This design was run with modified .lib files in place of the original ASAP7 PDK's. Gate delays, capacitances and power were changed (see the excerpt below), so these are not the results of the original ASAP7. The PDK's .lef, .gds and wire RC files are unchanged.

### src/rtl/core_pkg.sv
// Shared definitions for the ARM-subset core: ALU commands, field widths, ID/EXE control bundle.
package core_pkg;

    localparam int EXE_CMD_W   = 4;
    localparam int DATA_W_D    = 32;
    localparam int SHIFT_OP_W_D = 12;
    localparam int IMM24_W_D   = 24;
    localparam int REG_IDX_W_D = 4;
    localparam int STATUS_W    = 4;

    // Several mnemonics share an ALU operation (CMP/SUB, TST/AND, LDR/STR/ADD).
    localparam logic [EXE_CMD_W-1:0] EXE_MOV = 4'b0001;
    localparam logic [EXE_CMD_W-1:0] EXE_MVN = 4'b1001;
    localparam logic [EXE_CMD_W-1:0] EXE_ADD = 4'b0010;
    localparam logic [EXE_CMD_W-1:0] EXE_ADC = 4'b0011;
    localparam logic [EXE_CMD_W-1:0] EXE_SUB = 4'b0100;
    localparam logic [EXE_CMD_W-1:0] EXE_SBC = 4'b0101;
    localparam logic [EXE_CMD_W-1:0] EXE_AND = 4'b0110;
    localparam logic [EXE_CMD_W-1:0] EXE_ORR = 4'b0111;
    localparam logic [EXE_CMD_W-1:0] EXE_EOR = 4'b1000;
    localparam logic [EXE_CMD_W-1:0] EXE_CMP = 4'b0100;
    localparam logic [EXE_CMD_W-1:0] EXE_TST = 4'b0110;
    localparam logic [EXE_CMD_W-1:0] EXE_LDR = 4'b0010;
    localparam logic [EXE_CMD_W-1:0] EXE_STR = 4'b0010;

    typedef struct packed {
        logic                 wb_en;
        logic                 mem_r_en;
        logic                 mem_w_en;
        logic                 b;
        logic                 s;
        logic [EXE_CMD_W-1:0] exe_cmd;
    } id_exe_ctrl_t;

    // Bubble: no writeback, no memory access, no branch, no status update.
    localparam id_exe_ctrl_t ID_EXE_CTRL_NOP = '0;

endpackage

### src/rtl/pipe_field_reg.sv
// Parameterised pipeline field register; update priority rst > flush > freeze > load.
module pipe_field_reg #(
    parameter int           W      = 8,
    parameter logic [W-1:0] BUBBLE = '0
) (
    input  logic         clk,
    input  logic         rst,
    input  logic         flush,
    input  logic         freeze,
    input  logic [W-1:0] d_in,
    output logic [W-1:0] q_out
);

    logic [W-1:0] field_d;
    logic [W-1:0] field_q;

    always_comb begin
        field_d = field_q;
        if (flush) begin
            field_d = BUBBLE;
        end else if (!freeze) begin
            field_d = d_in;
        end
    end

    always_ff @(posedge clk) begin
        if (rst) begin
            field_q <= '0;
        end else begin
            field_q <= field_d;
        end
    end

    assign q_out = field_q;

endmodule

### src/rtl/id_exe_stage_reg.sv
// ID/EXE pipeline register with stall and flush handling.
// Define ID_EXE_FWD_EN to carry source register indices for the EXE forwarding unit.
module id_exe_stage_reg
    import core_pkg::*;
#(
    parameter int DATA_W     = 32,
    parameter int SHIFT_OP_W = 12,
    parameter int IMM24_W    = 24,
    parameter int REG_IDX_W  = 4
) (
    input  logic                  clk,
    input  logic                  rst,
    input  logic                  flush,
    input  logic                  freeze,
    input  logic [DATA_W-1:0]     pc_in,
    input  logic                  wb_en_in,
    input  logic                  mem_r_en_in,
    input  logic                  mem_w_en_in,
    input  logic [3:0]            exe_cmd_in,
    input  logic                  b_in,
    input  logic                  s_in,
    input  logic                  imm_in,
    input  logic [DATA_W-1:0]     val_rn_in,
    input  logic [DATA_W-1:0]     val_rm_in,
    input  logic [SHIFT_OP_W-1:0] shift_operand_in,
    input  logic [IMM24_W-1:0]    signed_imm_24_in,
    input  logic [REG_IDX_W-1:0]  dest_in,
    input  logic [3:0]            status_in,
`ifdef ID_EXE_FWD_EN
    input  logic [REG_IDX_W-1:0]  src1_in,
    input  logic [REG_IDX_W-1:0]  src2_in,
    input  logic                  src2_used_in,
    output logic [REG_IDX_W-1:0]  src1_out,
    output logic [REG_IDX_W-1:0]  src2_out,
    output logic                  src2_used_out,
`endif
    output logic [DATA_W-1:0]     pc_out,
    output logic                  wb_en_out,
    output logic                  mem_r_en_out,
    output logic                  mem_w_en_out,
    output logic [3:0]            exe_cmd_out,
    output logic                  b_out,
    output logic                  s_out,
    output logic                  imm_out,
    output logic [DATA_W-1:0]     val_rn_out,
    output logic [DATA_W-1:0]     val_rm_out,
    output logic [SHIFT_OP_W-1:0] shift_operand_out,
    output logic [IMM24_W-1:0]    signed_imm_24_out,
    output logic [REG_IDX_W-1:0]  dest_out,
    output logic [3:0]            status_out,
    output logic                  val2_sel_out,
    output logic                  valid_out
);

    localparam int CTRL_W = $bits(id_exe_ctrl_t) + 2;
    localparam int OPND_W = 2 * DATA_W + SHIFT_OP_W + 1 + REG_IDX_W + 4;
    localparam int BR_W   = DATA_W + IMM24_W;

    id_exe_ctrl_t      ctrl_in;
    id_exe_ctrl_t      ctrl_out;
    logic [CTRL_W-1:0] ctrl_d;
    logic [CTRL_W-1:0] ctrl_q;
    logic [OPND_W-1:0] opnd_d;
    logic [OPND_W-1:0] opnd_q;
    logic [BR_W-1:0]   br_d;
    logic [BR_W-1:0]   br_q;

    always_comb begin
        ctrl_in          = ID_EXE_CTRL_NOP;
        ctrl_in.wb_en    = wb_en_in;
        ctrl_in.mem_r_en = mem_r_en_in;
        ctrl_in.mem_w_en = mem_w_en_in;
        ctrl_in.b        = b_in;
        ctrl_in.s        = s_in;
        ctrl_in.exe_cmd  = exe_cmd_in;
        // Memory select is precomputed here so EXE sees it straight from a flop.
        ctrl_d = {ctrl_in, mem_r_en_in | mem_w_en_in, 1'b1};
        opnd_d = {val_rn_in, val_rm_in, shift_operand_in, imm_in, dest_in, status_in};
        br_d   = {pc_in, signed_imm_24_in};
    end

    pipe_field_reg #(.W(CTRL_W), .BUBBLE({ID_EXE_CTRL_NOP, 2'b00})) u_ctrl_reg (
        .clk    (clk),
        .rst    (rst),
        .flush  (flush),
        .freeze (freeze),
        .d_in   (ctrl_d),
        .q_out  (ctrl_q)
    );

    pipe_field_reg #(.W(OPND_W)) u_opnd_reg (
        .clk    (clk),
        .rst    (rst),
        .flush  (flush),
        .freeze (freeze),
        .d_in   (opnd_d),
        .q_out  (opnd_q)
    );

    pipe_field_reg #(.W(BR_W)) u_br_reg (
        .clk    (clk),
        .rst    (rst),
        .flush  (flush),
        .freeze (freeze),
        .d_in   (br_d),
        .q_out  (br_q)
    );

    assign {ctrl_out, val2_sel_out, valid_out} = ctrl_q;
    assign wb_en_out    = ctrl_out.wb_en;
    assign mem_r_en_out = ctrl_out.mem_r_en;
    assign mem_w_en_out = ctrl_out.mem_w_en;
    assign b_out        = ctrl_out.b;
    assign s_out        = ctrl_out.s;
    assign exe_cmd_out  = ctrl_out.exe_cmd;
    assign {val_rn_out, val_rm_out, shift_operand_out, imm_out, dest_out, status_out} = opnd_q;
    assign {pc_out, signed_imm_24_out} = br_q;

`ifdef ID_EXE_FWD_EN
    localparam int FWD_W = 2 * REG_IDX_W + 1;

    logic [FWD_W-1:0] fwd_d;
    logic [FWD_W-1:0] fwd_q;

    assign fwd_d = {src1_in, src2_in, src2_used_in};

    pipe_field_reg #(.W(FWD_W)) u_fwd_reg (
        .clk    (clk),
        .rst    (rst),
        .flush  (flush),
        .freeze (freeze),
        .d_in   (fwd_d),
        .q_out  (fwd_q)
    );

    assign {src1_out, src2_out, src2_used_out} = fwd_q;
`endif

endmodule

### config.mk
export PLATFORM = asap7
export DESIGN_NAME = id_exe_stage_reg
export DESIGN_NICKNAME = d
export VERILOG_FILES = /design/src/rtl/core_pkg.sv /design/src/rtl/pipe_field_reg.sv /design/src/rtl/id_exe_stage_reg.sv
export SDC_FILE = /design/constraint.sdc
export NUM_CORES = 1
export LEC_CHECK = 0
export BUFFER_PORTS_ARGS = -buffer_cell BUFx2_ASAP7_75t_R
export CORE_ASPECT_RATIO = 2
export CORE_MARGIN = 1
export CORE_UTILIZATION = 35
export CORNER = TC
export DETAILED_ROUTE_END_ITERATION = 8
export PLACE_DENSITY = 0.63
export SLEW_MARGIN = 10
export SYNTH_ARGS = -nofsm -noshare
export SYNTH_HDL_FRONTEND = slang
export SYNTH_SLANG_ARGS = --single-unit
export TC_NLDM_LIB_FILES = /design/modified/asap7sc7p5t_AO_RVT_TT_nldm_211120.lib /design/modified/asap7sc7p5t_INVBUF_RVT_TT_nldm_220122.lib /design/modified/asap7sc7p5t_OA_RVT_TT_nldm_211120.lib /design/modified/asap7sc7p5t_SIMPLE_RVT_TT_nldm_211120.lib /design/modified/asap7sc7p5t_SEQ_RVT_TT_nldm_220123.lib
### constraint.sdc
# times in ps, capacitances in fF
create_clock -name clk -period 220 [get_ports clk]
set_input_delay 22 -clock clk [delete_from_list [all_inputs] [get_ports clk]]
set_output_delay 22 -clock clk [all_outputs]
set_load 2 [all_outputs]
### asap7_excerpts/config.mk
# From asap7/config.mk (excerpt)
# The design's config.mk overrides what is set with ?=.
export DONT_USE_CELLS          = *x1p*_ASAP7* *xp*_ASAP7*
export DONT_USE_CELLS          += SDF* ICG*
export PLACE_DENSITY ?= 0.60
export MIN_ROUTING_LAYER       ?= M2
export MIN_CLK_ROUTING_LAYER   ?= M4
export MAX_ROUTING_LAYER       ?= M7
### asap7_excerpts/tech.lef
# From asap7/lef/asap7_tech_1x_201209.lef (excerpt)
LAYER M2
  TYPE ROUTING ;
  DIRECTION HORIZONTAL ;
  WIDTH 0.018 ;
  PITCH 0.045 0.036 ;
END M2
LAYER M3
  TYPE ROUTING ;
  DIRECTION VERTICAL ;
  PITCH 0.036 ;
  WIDTH 0.018 ;
END M3
LAYER M4
  TYPE ROUTING ;
  DIRECTION HORIZONTAL ;
  PITCH 0.048 ;
  WIDTH 0.024 ;
END M4
LAYER M5
  TYPE ROUTING ;
  DIRECTION VERTICAL ;
  PITCH 0.048 ;
  WIDTH 0.024 ;
END M5
LAYER M6
  TYPE ROUTING ;
  DIRECTION HORIZONTAL ;
  PITCH 0.064 ;
  WIDTH 0.032 ;
END M6
LAYER M7
  TYPE ROUTING ;
  DIRECTION VERTICAL ;
  PITCH 0.064 ;
  WIDTH 0.032 ;
  TYPE ROUTING ;
  DIRECTION VERTICAL ;
END M7
# From asap7/lef/asap7sc7p5t_28_R_1x_220121a.lef (excerpt)
SITE asap7sc7p5t
  CLASS CORE ;
  SIZE 0.054 BY 0.270 ;
END asap7sc7p5t
### asap7_excerpts/setRC.tcl
# From asap7/setRC.tcl (excerpt)
# kohm/um and fF/um, for estimates until the routed wires are extracted.
set_layer_rc -layer M2 -resistance 4.62311E-02 -capacitance 1.84542E-01
set_layer_rc -layer M3 -resistance 3.63251E-02 -capacitance 1.53955E-01
set_layer_rc -layer M4 -resistance 2.03083E-02 -capacitance 1.89434E-01
set_layer_rc -layer M5 -resistance 1.93005E-02 -capacitance 1.71593E-01
set_layer_rc -layer M6 -resistance 1.18619E-02 -capacitance 1.76146E-01
set_layer_rc -layer M7 -resistance 1.25311E-02 -capacitance 1.47030E-01
set_wire_rc -signal -resistance 3.23151E-02 -capacitance 1.73323E-01
set_wire_rc -clock -resistance 5.13971E-02 -capacitance 1.44549E-01
### asap7_excerpts/modified/cells.lib
/* modified .lib (not the original values) */
/* An excerpt, not the whole library; the values are the modified ones that the flow read. Cells:
   for some kinds of gate, the type with the most instances after synthesis. Some cells of the worst
   setup path after synthesis are included. Some of that path's arcs have their delay table, with
   only the index points near the path's slews and loads. Further tables are examples, with their
   first few index points only. All files have the units and conditions of the first. Other cells,
   attributes and tables are omitted. */
/* /design/modified/asap7sc7p5t_INVBUF_RVT_TT_nldm_220122.lib (modified) */
library (asap7sc7p5t_INVBUF_RVT_TT_nldm_211120) {
  delay_model : table_lookup;
  capacitive_load_unit (1,ff);
  leakage_power_unit : "1pW";
  time_unit : "1ps";
  voltage_unit : "1V";
  input_threshold_pct_fall : 50;
  input_threshold_pct_rise : 50;
  nom_voltage : 0.7;
  output_threshold_pct_fall : 50;
  output_threshold_pct_rise : 50;
  slew_lower_threshold_pct_fall : 10;
  slew_lower_threshold_pct_rise : 10;
  slew_upper_threshold_pct_fall : 90;
  slew_upper_threshold_pct_rise : 90;
  lu_table_template (delay_template_7x7_x1) {
    variable_1 : input_net_transition;
    variable_2 : total_output_net_capacitance;
  }
  power_lut_template (power_template_7x7_x1) {
    variable_1 : input_transition_time;
    variable_2 : total_output_net_capacitance;
  }
  cell (BUFx2_ASAP7_75t_R) {
    area : 0.0729;
    pin (Y) {
      direction : output;
      function : "A";
      timing () {
        related_pin : "A";
        timing_sense : positive_unate;
        timing_type : combinational;
        cell_rise (delay_template_7x7_x1) {
          index_1 ("5, 10, 20");
          index_2 ("1.44, 2.88");
          values ( \
            "18.3388, 21.9293", \
            "20.2639, 23.7789", \
            "23.7622, 27.3011" \
          );
        }
      }
    }
    pin (A) {
      direction : input;
      capacitance : 0.373995;
      rise_capacitance : 0.373995;
      fall_capacitance : 0.373961;
    }
  }
  cell (BUFx6f_ASAP7_75t_R) {
    area : 0.1458;
    leakage_power () {
      value : 294.676;
    }
    pin (Y) {
      direction : output;
      function : "A";
      internal_power () {
        related_pin : "A";
        rise_power (power_template_7x7_x1) {
          index_1 ("5, 10, 20");
          index_2 ("2.88, 5.76, 11.52");
          values ( \
            "0.80115, 0.837442, 0.873637", \
            "0.784658, 0.818342, 0.854958", \
            "0.761555, 0.78963, 0.821054" \
          );
        }
      }
    }
    pin (A) {
      direction : input;
      capacitance : 0.842009;
      rise_capacitance : 0.841183;
      fall_capacitance : 0.842009;
    }
  }
  cell (INVx1_ASAP7_75t_R) {
    area : 0.04374;
    leakage_power () {
      value : 26.091;
    }
    pin (Y) {
      direction : output;
      function : "!A";
      timing () {
        related_pin : "A";
        timing_sense : negative_unate;
        timing_type : combinational;
        cell_rise (delay_template_7x7_x1) {
          index_1 ("10, 20, 40");
          index_2 ("0.72, 1.44, 2.88");
          values ( \
            "16.9638, 22.651, 33.7602", \
            "22.6067, 29.7738, 41.271", \
            "30.5953, 40.3623, 55.0604" \
          );
        }
      }
    }
    pin (A) {
      direction : input;
      capacitance : 0.564134;
      rise_capacitance : 0.564134;
      fall_capacitance : 0.563879;
    }
  }
}
/* /design/modified/asap7sc7p5t_OA_RVT_TT_nldm_211120.lib (modified) */
library (asap7sc7p5t_OA_RVT_TT_nldm_211120) {
  lu_table_template (delay_template_7x7_x1) {
    variable_1 : input_net_transition;
    variable_2 : total_output_net_capacitance;
  }
  power_lut_template (power_template_7x7_x1) {
    variable_1 : input_transition_time;
    variable_2 : total_output_net_capacitance;
  }
  cell (OA211x2_ASAP7_75t_R) {
    area : 0.11664;
    leakage_power () {
      value : 101.405;
    }
    pin (Y) {
      direction : output;
      function : "(A1 * B * C) + (A2 * B * C)";
      internal_power () {
        related_pin : "C";
        when : "(!A1 * A2 * B)";
        rise_power (power_template_7x7_x1) {
          index_1 ("5, 10, 20");
          index_2 ("1.44, 2.88");
          values ( \
            "0.213468, 0.220479", \
            "0.211232, 0.218402", \
            "0.209639, 0.216259" \
          );
        }
      }
    }
    pin (A1) {
      direction : input;
      capacitance : 0.361188;
      rise_capacitance : 0.357511;
      fall_capacitance : 0.361188;
    }
    pin (A2) {
      direction : input;
      capacitance : 0.382512;
      rise_capacitance : 0.382322;
      fall_capacitance : 0.382512;
    }
    pin (B) {
      direction : input;
      capacitance : 0.291421;
      rise_capacitance : 0.291421;
      fall_capacitance : 0.286786;
    }
    pin (C) {
      direction : input;
      capacitance : 0.299296;
      rise_capacitance : 0.299296;
      fall_capacitance : 0.292933;
    }
  }
  cell (OA21x2_ASAP7_75t_R) {
    area : 0.10206;
    pin (Y) {
      direction : output;
      function : "(A1 * B) + (A2 * B)";
      timing () {
        related_pin : "A1";
        timing_sense : positive_unate;
        timing_type : combinational;
        cell_rise (delay_template_7x7_x1) {
          index_1 ("10, 20, 40");
          index_2 ("1.44, 2.88");
          values ( \
            "36.3081, 42.2253", \
            "41.623, 47.4504", \
            "50.5873, 56.5408" \
          );
        }
      }
    }
    pin (A1) {
      direction : input;
      capacitance : 0.410466;
      rise_capacitance : 0.404887;
      fall_capacitance : 0.410466;
    }
    pin (A2) {
      direction : input;
      capacitance : 0.432819;
      rise_capacitance : 0.432104;
      fall_capacitance : 0.432819;
    }
    pin (B) {
      direction : input;
      capacitance : 0.423764;
      rise_capacitance : 0.423764;
      fall_capacitance : 0.418182;
    }
  }
}
/* /design/modified/asap7sc7p5t_SIMPLE_RVT_TT_nldm_211120.lib (modified) */
library (asap7sc7p5t_SIMPLE_RVT_TT_nldm_211120) {
  lu_table_template (delay_template_7x7_x1) {
    variable_1 : input_net_transition;
    variable_2 : total_output_net_capacitance;
  }
  cell (AND2x2_ASAP7_75t_R) {
    area : 0.08748;
    leakage_power () {
      value : 80.8844;
    }
    pin (Y) {
      direction : output;
      function : "(A * B)";
      timing () {
        related_pin : "A";
        timing_sense : positive_unate;
        timing_type : combinational;
        cell_rise (delay_template_7x7_x1) {
          index_1 ("20, 40, 80, 160");
          index_2 ("1.44, 2.88");
          values ( \
            "33.1414, 38.291", \
            "38.6223, 43.858", \
            "46.4966, 51.9565", \
            "56.9416, 62.6444" \
          );
        }
      }
    }
    pin (A) {
      direction : input;
      capacitance : 0.396327;
      rise_capacitance : 0.396327;
      fall_capacitance : 0.385484;
    }
    pin (B) {
      direction : input;
      capacitance : 0.431584;
      rise_capacitance : 0.43134;
      fall_capacitance : 0.431584;
    }
  }
  cell (NOR2x2_ASAP7_75t_R) {
    area : 0.1458;
    leakage_power () {
      value : 114.888;
    }
    pin (Y) {
      direction : output;
      function : "(!A * !B)";
      timing () {
        related_pin : "A";
        timing_sense : negative_unate;
        timing_type : combinational;
        cell_rise (delay_template_7x7_x1) {
          index_1 ("5, 10, 20");
          index_2 ("1.44, 2.88");
          values ( \
            "15.6451, 20.4434", \
            "18.147, 22.9764", \
            "22.0934, 27.4876" \
          );
        }
      }
    }
    pin (A) {
      direction : input;
      capacitance : 1.7184;
      rise_capacitance : 1.65775;
      fall_capacitance : 1.7184;
    }
    pin (B) {
      direction : input;
      capacitance : 1.82524;
      rise_capacitance : 1.82524;
      fall_capacitance : 1.81873;
    }
  }
  cell (OR2x2_ASAP7_75t_R) {
    area : 0.08748;
    leakage_power () {
      value : 111.138;
    }
    pin (Y) {
      direction : output;
      function : "(A) + (B)";
      timing () {
        related_pin : "A";
        timing_sense : positive_unate;
        timing_type : combinational;
        cell_rise (delay_template_7x7_x1) {
          index_1 ("5, 10, 20");
          index_2 ("1.44, 2.88");
          values ( \
            "22.2412, 26.2967", \
            "24.3619, 28.4366", \
            "28.4098, 32.4319" \
          );
        }
      }
    }
    pin (A) {
      direction : input;
      capacitance : 0.385105;
      rise_capacitance : 0.376548;
      fall_capacitance : 0.385105;
    }
    pin (B) {
      direction : input;
      capacitance : 0.395781;
      rise_capacitance : 0.395781;
      fall_capacitance : 0.394865;
    }
  }
}
/* /design/modified/asap7sc7p5t_SEQ_RVT_TT_nldm_220123.lib (modified) */
library (asap7sc7p5t_SEQ_RVT_TT_nldm_220123) {
  lu_table_template (delay_template_7x7) {
    variable_1 : input_net_transition;
    variable_2 : total_output_net_capacitance;
  }
  power_lut_template (passive_power_template_7x1) {
    variable_1 : input_transition_time;
  }
  cell (DFFHQNx1_ASAP7_75t_R) {
    area : 0.2916;
    leakage_power () {
      value : 215.953;
    }
    pin (QN) {
      direction : output;
      function : "IQN";
      timing () {
        related_pin : "CLK";
        timing_sense : non_unate;
        timing_type : rising_edge;
        cell_fall (delay_template_7x7) {
          index_1 ("5, 10");
          index_2 ("0.72, 1.44");
          values ( \
            "62.1932, 69.3619", \
            "64.5754, 71.7421" \
          );
        }
      }
    }
    pin (CLK) {
      direction : input;
      capacitance : 0.379789;
      rise_capacitance : 0.379574;
      fall_capacitance : 0.379789;
      internal_power () {
        when : "(!D * !QN)";
        fall_power (passive_power_template_7x1) {
          index_1 ("5, 10");
          values ( \
            "0.694343, 0.69019" \
          );
        }
      }
    }
    pin (D) {
      direction : input;
      capacitance : 0.447058;
      rise_capacitance : 0.447058;
      fall_capacitance : 0.444565;
    }
    ff (IQN,IQNN) {
      clocked_on : "CLK";
      next_state : "!D";
    }
  }
}
Results with the modified .lib:
## The excerpt's cells in the synthesized netlist

Instances and area:

| cell type | count | total area (um2) |
|---|---|---|
| DFFHQNx1 | 152 | 44.323 |
| INVx1 | 152 | 6.648 |
| OA211x2 | 150 | 17.496 |
| OR2x2 | 149 | 13.035 |
| BUFx6f | 100 | 14.580 |
| BUFx2 | 90 | 6.561 |
| OA21x2 | 2 | 0.204 |
| AND2x2 | 2 | 0.175 |
| NOR2x2 | 1 | 0.146 |
| other types (4) | 13 | 1.298 |
| total | 811 | 104.466 |

## Cell delays on the worst setup path before layout

OpenSTA, ideal clock, no wires.

- Path type: flip-flop to flip-flop
- Clock arrival at the launching flip-flop: 0.0 ps

Arcs:

| cell type | timing arc | edge in and out | input transition (ps) | output load (fF) | cell delay (ps) | output arrival (ps) |
|---|---|---|---|---|---|---|
| DFFHQNx1 | CLK -> QN | rise -> fall | 0.0 | 0.56 | 58.3 | 58.3 |
| INVx1 | A -> Y | fall -> rise | 23.8 | 2.40 | 39.8 | 98.1 |
| AND2x2 | A -> Y | rise -> rise | 51.2 | 0.40 | 37.0 | 135.1 |
| OA21x2 | A1 -> Y | rise -> rise | 12.2 | 0.37 | 33.1 | 168.2 |
| BUFx2 | A -> Y | rise -> rise | 12.6 | 0.45 | 18.7 | 187.0 |

- Data arrival time: 187.0 ps
- Required time: 199.6 ps
- Path slack: 12.6 ps

Results with the modified .lib:
==> impl_metrics.tcl <==
set metrics [dict create \
    pwr_density_cell_nw_per_um2 21300 \
    critPathLaunch "u_ctrl_reg.q_out[10]" \
    p_leak_nw 95.4 \
    ys_warn_count 1 \
    grt_pass1_wl_um 3330 \
    min_from "pc_in[26]" \
    first_iter_violations 196 \
    clk_pin_slew_ps 12 \
    finalCritPeriodShare_pct 100 \
    syn-cell-area_um2 104 \
    setup_violations 1 \
    drive_gt1_share_pct 79.8 \
    violations "setup timing" \
    portBuffers 305 \
    final_hold_viol_count 0 \
    synth_ff_type "DFFHQNx1" \
    final_nets 1104 \
    drt-wirelength-per-cell_um 1.93 \
    post-place-ws_ps 6.37 \
    ctsHtreeMaxLevel 4 \
    clock-sinks 152 \
    synth_commonest_cells "DFFHQNx1, INVx1, OA211x2" \
    clock_path_buffers 2 \
    yosys_register_bits 152 \
    gp_congestion 0.590 \
    end_kind "output pin" \
    clock_latency_ps 72 \
    worstMarginPinSlew_ps 66.9 \
    syn-num-nets 965 \
    finalCriticalPeriod_ps 220 \
    wl_m3_um 791 \
    die_area_um2 376 \
    critPathKind "register to output pin" \
    fin_skew_ps 0 \
    insertedDiodeCount 0 \
    dp_hpwl_um 1640 \
    async_flop_share_pct 0 \
    drc 0 \
    synthDistinctLibCells 13 \
    cts_inserted_buffers 17 \
    startpoint_type "register" \
    core_um2 295 \
    synth_top_cell_area_share_pct 42.4 \
    fillers 1436 \
    fmax_mhz 4540 \
    synth.area.top_cells "DFFHQNx1, OA211x2, BUFx6f" \
    grt.total_usage_pct 7.04 \
    root_buffer "BUFx8" \
    vias 6707 \
    p_total_mw 2.61 \
    ioPinCount 306 \
    critical_path.max_fanout 2 \
    die_y_um 26.4 \
    drv_slew 0 \
    cts_tree "built" \
    dr.pass1.iters 4 \
    grt_max_degree 56 \
    die_w_um 14.2 \
    postCtsSetupBuffers 0 \
    fin_ws_ps -0.319 \
    synth_cells 811 \
    rows 90 \
    route.antenna.remaining_nets 0 \
    peakVddDrop_mv 7.06 \
    overflow 0 \
    worstPathArrival_ps 198 \
    maxSlewHeadroom_pct 79.1 \
    seq_area_frac_synth_pct 42.4 \
    cp.required_ps 198 \
    syn_area_per_cell_um2 0.129 \
    r2r-start "u_br_reg.q_out[50]" \
    rsz0062_at_grt "yes" \
    area_growth_pct 17.4 \
    initial_core_util_pct 35.4 \
    wl_um 2200 \
    viasPerCell 5.87 \
    yosys.area.top_type "DFFHQNx1" \
    wl_m2_um 870 \
    wl_m4_um 479 \
    hp-class "input port to register" \
    grt_pass1_vias 6393 \
    maxCapViolCount 0 \
    run_status "complete, but fails checks" \
    ctsHoldBuffers 0 \
]
stage by stage:
step | utilization [%] | hold WS, ps | setup TNS, ps | instance area (um^2) | std cells
3_5_place_dp | 38.0 | 87.7 | 0 | 112 | 1111
3_3_place_gp | 38.0 | 87.7 | 0 | 112 | 1111
2_1_floorplan | - | 84.3 | 0 | 104 | 811
4_1_cts | 40.8 | 7.72 | -53.6 | 120 | 1142
5_1_grt | 41.5 | 6.82 | -714 | 123 | 1142
6_report | 41.5 | 10.0 | -0.319 | 123 | 1142
kinds of logic (layout without fill, tap and decap cells):
family	after synthesis	after routing	share of synthesized area (%)
flops	152	152	42.4
simple gates	153	153	12.9
compound gates	152	152	16.9
buf+inv	354	505	27.8
sequential cells by signal (all words and copies together), names as in the netlist:
signal,count
u_opnd_reg.q_out,85
u_ctrl_reg.q_out,11
u_br_reg.q_out,56
where the power goes:
part | internal [mW] | switching, mW
combinational | 0.231 | 0.0996
sequential | 1.05 | 0.0140
clock | 0.940 | 0.283
total | 2.22 | 0.396
layout make-up:
class | count | area [um^2] | area share [%]
inverter | 153 | 8.41 | 6.86
timing repair buffer | 321 | 26.8 | 21.9
sequential | 152 | 44.3 | 36.1
clock inverter | 6 | 0.467 | 0.380
clock buffer | 25 | 6.18 | 5.04
multi-input combinational | 305 | 31.1 | 25.4
tap | 180 | 5.25 | 4.28
worst paths after layout:
check | depth (start not counted) | slack [ps] | end
worst max register to register | 3 | 44 | u_br_reg.q_out[50]
worst max-delay path | 2 | -0.3 | wb_en_out
worst min-delay path | 3 | 10 | u_br_reg.q_out[50]
worst min register to register | 2 | 110 | u_ctrl_reg.q_out[0]
per-layer routing:
metal / vias up / GRT usage [%] / part of all wire [%]
M3: 551 / 10.4 / 36
M2: 3406 / 16.3 / 39
M4: 80 / 6.90 / 22
M6: 0 / 0 / 0
M1: 2670 / - / -
M5: 0 / 2.12 / 2.8
M7: - / 0 / 0
repair_timing:
item / 4_1_cts / 5_1_grt
gates cloned: 0 / 0
setup endpoints to repair: 86 / 151
gates resized for setup: 109 / 154
worst max-delay path: stages, from the launching register on:
cell      delay (ps)
DFFHQNx1          71
INVx2             27
BUFx3             26
layout by cell type (no fill, tap or decap), types with 4 or more instances in the layout:
cell type / n
BUFx16f: 16
BUFx2: 153
OA211x2: 150
OR2x2: 149
DFFHQNx1: 152
BUFx4f: 4
BUFx3: 151
INVx2: 113
BUFx6f: 17
INVx1: 41
BUFx4: 4
No activity file was read; power rests on OpenSTA's default activity.
